`config.mk`:
```
export PLATFORM = ihp-sg13g2
export DESIGN_NAME = branch_pred
export DESIGN_NICKNAME = d
export VERILOG_FILES = /design/src/rtl/cpu_pkg.sv /design/src/rtl/sat_cnt_table.sv /design/src/rtl/branch_pred.sv
export SDC_FILE = /design/constraint.sdc
export NUM_CORES = 1
export LEC_CHECK = 0
export BUFFER_PORTS_ARGS = -buffer_cell sg13g2_buf_2
export CORE_UTILIZATION = 35
export CTS_BUF_LIST = sg13g2_buf_4
export CTS_CLUSTER_SIZE = 5
export DETAILED_ROUTE_END_ITERATION = 12
export SYNTH_ARGS = -nofsm -noshare
export SYNTH_HDL_FRONTEND = slang
export SYNTH_SLANG_ARGS = --single-unit
```
`constraint.sdc`:
```
create_clock -name clk -period 2.1 [get_ports clk]
set_clock_uncertainty 0.05 [all_clocks]
set_input_delay 0.21 -clock clk [delete_from_list [all_inputs] [get_ports clk]]
set_output_delay 0.21 -clock clk [all_outputs]
set_load 0.02 [all_outputs]
```
`src/rtl/cpu_pkg.sv`:
```
// Shared CPU front-end definitions: predictor mode encodings and counter helpers.
package cpu_pkg;

  typedef enum logic [1:0] {
    STATIC  = 2'd0,
    BIMODAL = 2'd1,
    GSHARE  = 2'd2
  } pred_mode_e;

  // Weakly-not-taken value for a saturating counter of the given width.
  function automatic int cnt_rst_val(input int cnt_w);
    return (1 << (cnt_w - 1)) - 1;
  endfunction

endpackage

```
`src/rtl/sat_cnt_table.sv`:
```
// Table of saturating up/down counters: one combinational read port, one
// read-modify-write port that steps the addressed counter toward taken/not-taken.
module sat_cnt_table
  import cpu_pkg::*;
#(
  parameter int ENTRIES = 16,
  parameter int CNT_W   = 2,
  parameter int IDX_W   = $clog2(ENTRIES)
) (
  input  logic             clk,
  input  logic             rst,
  input  logic             clr,
  input  logic [IDX_W-1:0] rd_idx,
  output logic [CNT_W-1:0] rd_cnt,
  input  logic             wr_en,
  input  logic [IDX_W-1:0] wr_idx,
  input  logic             wr_inc
);

  localparam logic [CNT_W-1:0] CNT_RST = CNT_W'(cnt_rst_val(CNT_W));
  localparam logic [CNT_W-1:0] CNT_MAX = '1;

  logic [CNT_W-1:0] cnt_q [ENTRIES];
  logic [CNT_W-1:0] wr_cur;
  logic [CNT_W-1:0] wr_nxt;

  // Reads come straight from the registers, so a same-cycle write is not seen.
  assign rd_cnt = cnt_q[rd_idx];
  assign wr_cur = cnt_q[wr_idx];

  // NOTE: every always_comb output gets a default first so no latch is inferred.
  always_comb begin
    wr_nxt = wr_cur;
    if (wr_inc && (wr_cur != CNT_MAX)) begin
      wr_nxt = wr_cur + CNT_W'(1);
    end else if (!wr_inc && (wr_cur != '0)) begin
      wr_nxt = wr_cur - CNT_W'(1);
    end
  end

  // NOTE: this table is flops, not SRAM, so every entry is reset explicitly.
  always_ff @(posedge clk or negedge rst) begin
    if (!rst) begin
      for (int i = 0; i < ENTRIES; i++) cnt_q[i] <= CNT_RST;
    end else if (clr) begin
      for (int i = 0; i < ENTRIES; i++) cnt_q[i] <= CNT_RST;
    end else if (wr_en) begin
      cnt_q[wr_idx] <= wr_nxt;
    end
  end

endmodule

```
`src/rtl/branch_pred.sv`:
```
// Branch predictor: direct-mapped tagged BTB plus a static/bimodal/gshare
// direction table, trained non-speculatively from resolved branches.
module branch_pred
  import cpu_pkg::*;
#(
  parameter int PC_W    = 32,
  parameter int ENTRIES = 16,
  parameter int TAG_W   = 8,
  parameter int CNT_W   = 2,
  parameter int MODE    = 1
) (
  input  logic            clk,
  input  logic            rst,
  input  logic [PC_W-1:0] lk_pc,
  output logic            lk_taken,
  output logic [PC_W-1:0] lk_target,
  input  logic            up_valid,
  input  logic [PC_W-1:0] up_pc,
  input  logic            up_taken,
  input  logic [PC_W-1:0] up_target,
  input  logic            up_mispred,
  input  logic            tbl_clr,
  output logic [15:0]     mis_cnt,
  output logic [15:0]     upd_cnt
);

  localparam int IDX_W     = $clog2(ENTRIES);
  localparam bit IS_STATIC = (MODE == int'(STATIC));
  localparam bit IS_GSHARE = (MODE == int'(GSHARE));

  logic [ENTRIES-1:0] btb_valid;
  logic [TAG_W-1:0]   btb_tag    [ENTRIES];
  logic [PC_W-1:0]    btb_target [ENTRIES];
  logic [IDX_W-1:0]   ghr;

  logic [IDX_W-1:0] lk_bidx, lk_cidx, up_bidx, up_cidx;
  logic [TAG_W-1:0] lk_tag, up_tag;
  logic [CNT_W-1:0] lk_cnt;
  logic             lk_hit;
  logic             unused_pc_bits;

  assign lk_bidx = lk_pc[IDX_W+1:2];
  assign up_bidx = up_pc[IDX_W+1:2];
  assign lk_tag  = lk_pc[TAG_W+IDX_W+1:IDX_W+2];
  assign up_tag  = up_pc[TAG_W+IDX_W+1:IDX_W+2];

  // gshare hashes with the history as it stood before this update shifts it.
  assign lk_cidx = IS_GSHARE ? (lk_bidx ^ ghr) : lk_bidx;
  assign up_cidx = IS_GSHARE ? (up_bidx ^ ghr) : up_bidx;

  assign unused_pc_bits = ^{lk_pc, up_pc};

  sat_cnt_table #(
    .ENTRIES (ENTRIES),
    .CNT_W   (CNT_W),
    .IDX_W   (IDX_W)
  ) u_cnt (
    .clk    (clk),
    .rst    (rst),
    .clr    (tbl_clr),
    .rd_idx (lk_cidx),
    .rd_cnt (lk_cnt),
    .wr_en  (up_valid),
    .wr_idx (up_cidx),
    .wr_inc (up_taken)
  );

  assign lk_hit    = btb_valid[lk_bidx] && (btb_tag[lk_bidx] == lk_tag);
  assign lk_taken  = !IS_STATIC && lk_hit && lk_cnt[CNT_W-1];
  assign lk_target = lk_taken ? btb_target[lk_bidx] : '0;

  // Not-taken outcomes leave the BTB alone so a known target survives them.
  // NOTE: sequential state uses non-blocking assignments only.
  always_ff @(posedge clk or negedge rst) begin
    if (!rst) begin
      btb_valid <= '0;
      for (int i = 0; i < ENTRIES; i++) begin
        btb_tag[i]    <= '0;
        btb_target[i] <= '0;
      end
    end else if (tbl_clr) begin
      btb_valid <= '0;
    end else if (up_valid && up_taken) begin
      btb_valid[up_bidx]  <= 1'b1;
      btb_tag[up_bidx]    <= up_tag;
      btb_target[up_bidx] <= up_target;
    end
  end

  always_ff @(posedge clk or negedge rst) begin
    if (!rst) begin
      ghr     <= '0;
      mis_cnt <= '0;
      upd_cnt <= '0;
    end else if (tbl_clr) begin
      ghr     <= '0;
      mis_cnt <= '0;
      upd_cnt <= '0;
    end else if (up_valid) begin
      if (IS_GSHARE) ghr <= {ghr[IDX_W-2:0], up_taken};
      if (upd_cnt != 16'hFFFF) upd_cnt <= upd_cnt + 16'd1;
      if (up_mispred && (mis_cnt != 16'hFFFF)) mis_cnt <= mis_cnt + 16'd1;
    end
  end

endmodule

```
==> results of run 1 <==
## registers in the layout, indices dropped and copies added (netlist names)
name         flops
u_cnt.cnt_q     32
mis_cnt         16
btb_target     512
btb_tag        128
btb_valid       16
upd_cnt         16
## routing by layer
layer   wire, um  part of all wire  global-route usage
Metal2     65800              0.52               0.182
Metal4      1430             0.011            0.000316
Metal3     58600              0.47               0.131
Metal5        60           0.00048                   0
## cells in the mapped netlist
| cell type | instances | share of area |
|---|---|---|
| inv_1 | 10 | 0.00087 |
| or3_1 | 3 | 0.00061 |
| and3_1 | 36 | 0.0073 |
| nor4_1 | 6 | 0.0010 |
| a21o_1 | 14 | 0.0028 |
| a21oi_2 | 1 | 0.00023 |
| buf_1 | 115 | 0.013 |
| xnor2_1 | 7 | 0.0016 |
| or2_1 | 2 | 0.00029 |
| nand2_1 | 49 | 0.0057 |
| nor2b_2 | 1 | 0.00020 |
| nor3_1 | 32 | 0.0046 |
| nor4_2 | 3 | 0.0010 |
| buf_16 | 7 | 0.0051 |
| buf_2 | 40 | 0.0058 |
| dfrbpq_1 | 720 | 0.56 |
| nor2b_1 | 14 | 0.0020 |
| mux4_1 | 202 | 0.12 |
| nor3_2 | 5 | 0.0013 |
| xor2_1 | 21 | 0.0049 |
| and4_1 | 2 | 0.00046 |
| buf_8 | 73 | 0.027 |
| o21ai_1 | 19 | 0.0028 |
| and2_1 | 12 | 0.0017 |
| a21oi_1 | 39 | 0.0057 |
| nand3b_1 | 1 | 0.00020 |
| nor2_1 | 55 | 0.0064 |
| mux2_1 | 670 | 0.19 |
| buf_4 | 37 | 0.0086 |
| nand3_1 | 29 | 0.0042 |
| nand4_1 | 8 | 0.0014 |
| nand2b_1 | 14 | 0.0020 |
## how the worst min path moves through the flow
stage / from / endpoint / slack, ps / cells past startpoint
after floorplan: u_cnt.cnt_q[12] / u_cnt.cnt_q[12] / 210 / 2
after global placement: u_cnt.cnt_q[24] / u_cnt.cnt_q[24] / 220 / 2
after detailed placement: u_cnt.cnt_q[24] / u_cnt.cnt_q[24] / 230 / 2
after CTS: tbl_clr / u_cnt.cnt_q[1] / 80 / 3
after global routing: up_target[20] / btb_target[20] / 20 / 3
final: tbl_clr / u_cnt.cnt_q[1] / 120 / 3
## layout make-up
cell class	count	area, um2	share of cell area
clock buffers	209	3030	0.0442
clock inverters	4	23.6	0.000343
repair buffers	657	6800	0.0990
multi-input cells	1245	23500	0.342
flip-flops and latches	720	35300	0.513
inverters	10	54.4	0.000792
## repair_timing
action	4_1_cts	5_1_grt
gates resized for setup	27	9
setup endpoints to repair	33	33
gates cloned	0	0
endpoints found under the hold margin	525	0
hold buffers	52	0
setup buffers	11	2
pin swaps	12	2
## logic make-up after synthesis
family,Yosys count
compound gates,73
xor+xnor,28
buf+inv,282
flops,720
mux,872
simple gates,272
## tightest hold or removal path: stages
cell,delay (ps)
dlygate4sd3_1,350
buf_2,130
nor2_1,50
## stage by stage
stage	cell area [um2]	setup slack, ps
finish	68700	-259
floorplan	62600	419
global route	68700	-500
global placement	64300	-144
CTS	68600	-342
detailed placement	64300	-163
## power by group through the flow
stage                     clock network, mW  registers (mW)  logic [mW]
after global placement                    0            21.4        2.57
final                                  7.12            21.2        2.72
after CTS                              7.10            21.2        2.73
after floorplan                           0            21.2        1.99
after global routing                   7.71            21.3        2.92
after detailed placement                  0            21.4        2.63
==> metrics.md, run 1 <==
| Metric | Value |
|---|---|
| Status | `finished with violations` |
| Violated checks | `fanout limit, setup timing` |
| CTS H-tree depth | `5` |
| Commonest non-fill, non-tap cells in the layout | `dfrbpq_1, mux2_1, buf_1, buf_4, mux4_1` |
| Vias in the first global route | `23,100` |
| Initial antenna violation count | `3` |
| Worst-Skew Late Latency | `610 ps` |
| Comb power frac | `0.088` |
| Root buf cell | `buf_4` |
| Seq/Total Area, Yosys | `0.563` |
| Global-route wire length before repair | `188 mm` |
| Largest family of logic cells by synthesized area | `multiplexers` |
| I/O Buffers | `126` |
| Clock slew at reported path FFs | `40 ps` |
| Die area | `210,000 um2` |
| Mux contribution to synthesized area | `0.317` |
| Worst vdd ir | `10.4 mV` |
| Overall power | `31.1 mW` |
| Crit path largest cell delay | `200 ps` |
| Power per cell area | `452 nW/um2` |
| Post-synthesis xor/xnor area fraction | `0.00649` |
| I/O Pins | `167` |
| Setup violations, final | `33` |
| Critical Path Start | `btb_tag[94]` |
| Largest net degree at the start of global routing | `17` |
| Synth cell types | `32` |
| Post-route ant nets | `0` |
| Mapped Area | `62,600 um2` |
| Worst Tran Pin Value | `438 ps` |
| Crit Path Max Fanout | `4` |
| Die width | `458 um` |
| CP Cell Sequence | `mux2_1, mux4_1, mux2_1, xor2_1, nor4_2, buf_8, buf_1, buf_8, and3_2, buf_8` |
| Min Tclk post-route | `2360 ps` |
| DRC errors left | `0` |
| Final WS setup | `-259 ps` |
| Area grow syn2layout | `9.72%` |
| Layout Nets | `2,930` |
| Tot GR Track Use | `0.0773` |
| CTS Buffer Depth | `4` |
| Sequential power share | `0.683` |
| Detailed placement HPWL | `92.2 mm` |
| Fraction of power spent switching nets | `0.163` |
| Fin. Hold Viols | `0` |
| Non-Filler Instances | `2,845` |
| Total net switching power | `5.07 mW` |
| CP dominant cell by count | `buf_8` |
| RR Startpoint | `u_cnt.cnt_q[2]` |
| Unrepaired setup endpoints after global routing | `true` |
| Gr ovfl total | `0` |
| Required time of the critical path | `1840 ps` |
| Share of layout cells above drive strength 1 | `0.170` |
| Leak pwr | `7250 nW` |
| Hold crit path type | `in -> reg` |
| Final worst path period share | `1.12` |
| N_taps | `0` |
| Max-fanout violation count | `1` |
| Cell family with most CP delay | `multiplexers` |
| Critical Path End | `lk_target[1]` |
| DR iter-0 viols | `913` |
| Synth Warn # | `1` |
| Complex-gate fraction of the synthesized area | `0.0115` |
| #FFs+latches synth | `720` |
| RR Endpoint | `u_cnt.cnt_q[17]` |
| Vias per cell | `7.21` |
| # diodes | `0` |
| Buf+Inv Stages, Crit Path | `4` |
| Placed Cells incl. Taps | `2,567` |
| Routability Congestion | `0.477` |
| FF-to-FF setup slack | `200 ps` |
| Std-Cell Rows | `111` |
| Post-Route Setup TNS | `-7400 ps` |
| Internal power | `26.0 mW` |
| Routed wire length | `126 mm` |
| Crit path launch type | `flip-flop` |
| Chip height | `458 um` |
| Peak Freq | `424 MHz` |
| Clock power frac | `0.229` |
| CTS Sinks | `720` |
| Slew margin rel. | `0.825` |
| CTS tree | `built` |
| Worst Setup End Kind | `output port` |
| Post-layout util | `0.388` |
| Starting Density | `0.353` |
| Crit path DAT | `2100 ps` |
| Simple-Gate Fraction of Synth Area | `0.0405` |
| Fill cell count | `10,300` |
| Commonest non-fill, non-tap cell in the layout | `dfrbpq_1` |
| Worst hold slack | `122 ps` |
| Crit path max-delay cell type | `mux4_1` |
| Average size of a mapped cell | `27.9 um2` |
| Max-Cap Viols | `0` |
| Post-DR wirelength/cell | `44.3 um` |
| Fin. max-slew vios | `0` |
| Reg2reg path depth | `8` |
| Post-Syn Nets | `2,349` |
| TritonCTS buffer count | `194` |
| CP Class | `reg -> out` |
| Syn Inst Count | `2,247` |
| Via count | `20,500` |
| CP Depth | `10` |
| Pre-Repair DR Iteration Count | `4` |
| Core Area | `177,000 um2` |
(Power assumes the default switching activity.)
==> run 2, diff against run 1 <==
- BUFFER_PORTS_ARGS: -buffer_cell sg13g2_buf_2 -> -buffer_cell sg13g2_buf_4
==> metrics.md, run 2 (synthesis gave the netlist of run 1 again) <==
| Metric | Value |
|---|---|
| Status | `finished with violations` |
| Violated checks | `fanout limit, setup timing` |
| Chip height | `458 um` |
| Largest register FFs | `512` |
| Root buf cell | `buf_4` |
| CTS Sinks | `720` |
| N_taps | `0` |
| Placed cell areas | `65,000 um2` |
| Min Tclk post-route | `2350 ps` |
| Leak pwr | `7240 nW` |
| Global-route wire length before repair | `187 mm` |
| CTS Buffer Depth | `4` |
| Commonest non-fill, non-tap cell in the layout | `dfrbpq_1` |
| Starting Density | `0.353` |
| Std-Cell Rows | `111` |
| Crit path DAT | `2090 ps` |
| Vias in the first global route | `23,200` |
| Crit Path Max Fanout | `6` |
| Wl on Metal2 | `67.2 mm` |
| Non-Filler Instances | `2,836` |
| CTS tree | `built` |
| Peak Freq | `426 MHz` |
| Power per cell area | `451 nW/um2` |
| Largest net degree at the start of global routing | `17` |
| Routed wl Metal3 | `56.2 mm` |
| # diodes | `0` |
| Crit path launch type | `flip-flop` |
| Largest reg by FF count | `btb_target` |
| Clock slew at reported path FFs | `40 ps` |
| Vias per cell | `7.21` |
| Tot GR Track Use | `0.0768` |
| Unrepaired setup endpoints after global routing | `true` |
| CP Class | `reg -> out` |
| Share of layout cells above drive strength 1 | `0.175` |
| Final WS setup | `-249 ps` |
| Placed Cells incl. Taps | `2,560` |
| I/O Buffers | `126` |
| Routability Congestion | `0.470` |
| Routed wire length | `125 mm` |
| Worst Tran Pin Value | `583 ps` |
| Post-route ant nets | `0` |
| Die width | `458 um` |
| Initial antenna violation count | `2` |
| DRC errors left | `0` |
| Max-Cap Viols | `0` |
| Fin. Hold Viols | `0` |
| DR iter-0 viols | `924` |
| Die area | `210,000 um2` |
| Setup violations, final | `33` |
| Layout Nets | `2,915` |
| Max-fanout violation count | `1` |
| Worst vdd ir | `5.80 mV` |
| Biggest regs | `btb_target x512, btb_tag x128, u_cnt.cnt_q x32` |
| Gr ovfl total | `0` |
| TritonCTS buffer count | `196` |
| Uppermost layer routed | `Metal5` |
| Post-DR wirelength/cell | `44.1 um` |
| Final worst path period share | `1.12` |
| Fin. max-slew vios | `0` |
| Detailed placement HPWL | `90.9 mm` |
| Post-route cell area | `69,200 um2` |
| Pre-Repair DR Iteration Count | `4` |
| Via count | `20,400` |
| Worst-Skew Late Latency | `600 ps` |
| Post-layout util | `0.390` |
| Area grow syn2layout | `10.5%` |
| Required time of the critical path | `1840 ps` |
| Core Area | `177,000 um2` |
| Commonest non-fill, non-tap cells in the layout | `dfrbpq_1, mux2_1, buf_4, buf_1, mux4_1` |
| CTS H-tree depth | `5` |
| I/O Pins | `167` |
| WL Metal4 | `1.79 mm` |
| Worst Setup End Kind | `output port` |
| Slew margin rel. | `0.768` |
| Post-Route Setup TNS | `-7260 ps` |
| Hold crit path type | `in -> reg` |
run 2: cell count changes in the layout (fill, tap and decap cells not counted), moves of 2 or more:
cell / delta
inv_1: +6
buf_4: +106
buf_2: -97
and3_1: -5
buf_1: -22
and3_2: +5
buf_8: -3
inv_2: +2
dlygate4sd3_1: -2
run 2: layer usage:
layer,up-vias,global-route usage
Metal1,10200,-
Metal2,10100,0.186
Metal3,226,0.125
Metal4,4,0.00138
Metal5,-,0
run 2: what timing repair did:
action / 4_1_cts / 5_1_grt
gates resized for setup: 26 / 12
pin swaps: 15 / 4
setup endpoints to repair: 33 / 33
hold endpoints to repair: 456 / 0
setup buffers: 2 / 3
hold buffers: 50 / 0
run 2: path summary, 6_finish.rpt:
path                       slack, ps             from  depth (start not counted)              end
setup / recovery                -250      btb_tag[50]                         10     lk_target[0]
setup reg to reg                 290   u_cnt.cnt_q[7]                          7  u_cnt.cnt_q[26]
hold / removal                   130     up_target[3]                          3  btb_target[131]
min in group asynchronous        330              rst                          3  btb_target[269]
hold reg to reg                  240  u_cnt.cnt_q[14]                          2  u_cnt.cnt_q[14]
max in group asynchronous        840              rst                          6       btb_tag[1]
run 2: per-stage QoR:
step           setup slack (ps)  hold slack (ps)  total power, mW
6_report                   -249              134             31.2
5_1_grt                    -457             6.91             32.1
4_1_cts                    -369             68.8             31.2
3_5_place_dp              -77.5              231             24.1
3_3_place_gp              -85.3              227             24.0
2_1_floorplan               419              214             23.2
run 2: final cells by class:
class | instances | area [um2]
flip-flops and latches | 720 | 35300
fillers | 10300 | 108000
inverters | 10 | 54.4
clock inverters | 12 | 70.8
repair buffers | 640 | 7240
multi-input cells | 1245 | 23500
clock buffers | 209 | 3030
run 2: worst max-delay path: stages (launching register included):
cell,delay [ps]
dfrbpq_1,180
mux4_1,200
mux4_1,210
xnor2_1,90
nand2_1,110
nor4_2,160
buf_8,140
buf_2,90
buf_8,70
and3_2,150
buf_8,90
run 2: power by group:
group	internal [mW]	total [mW]	switching [mW]
sequential	20.7	21.2	0.580
combinational	1.73	2.72	0.991
clock	3.66	7.22	3.55
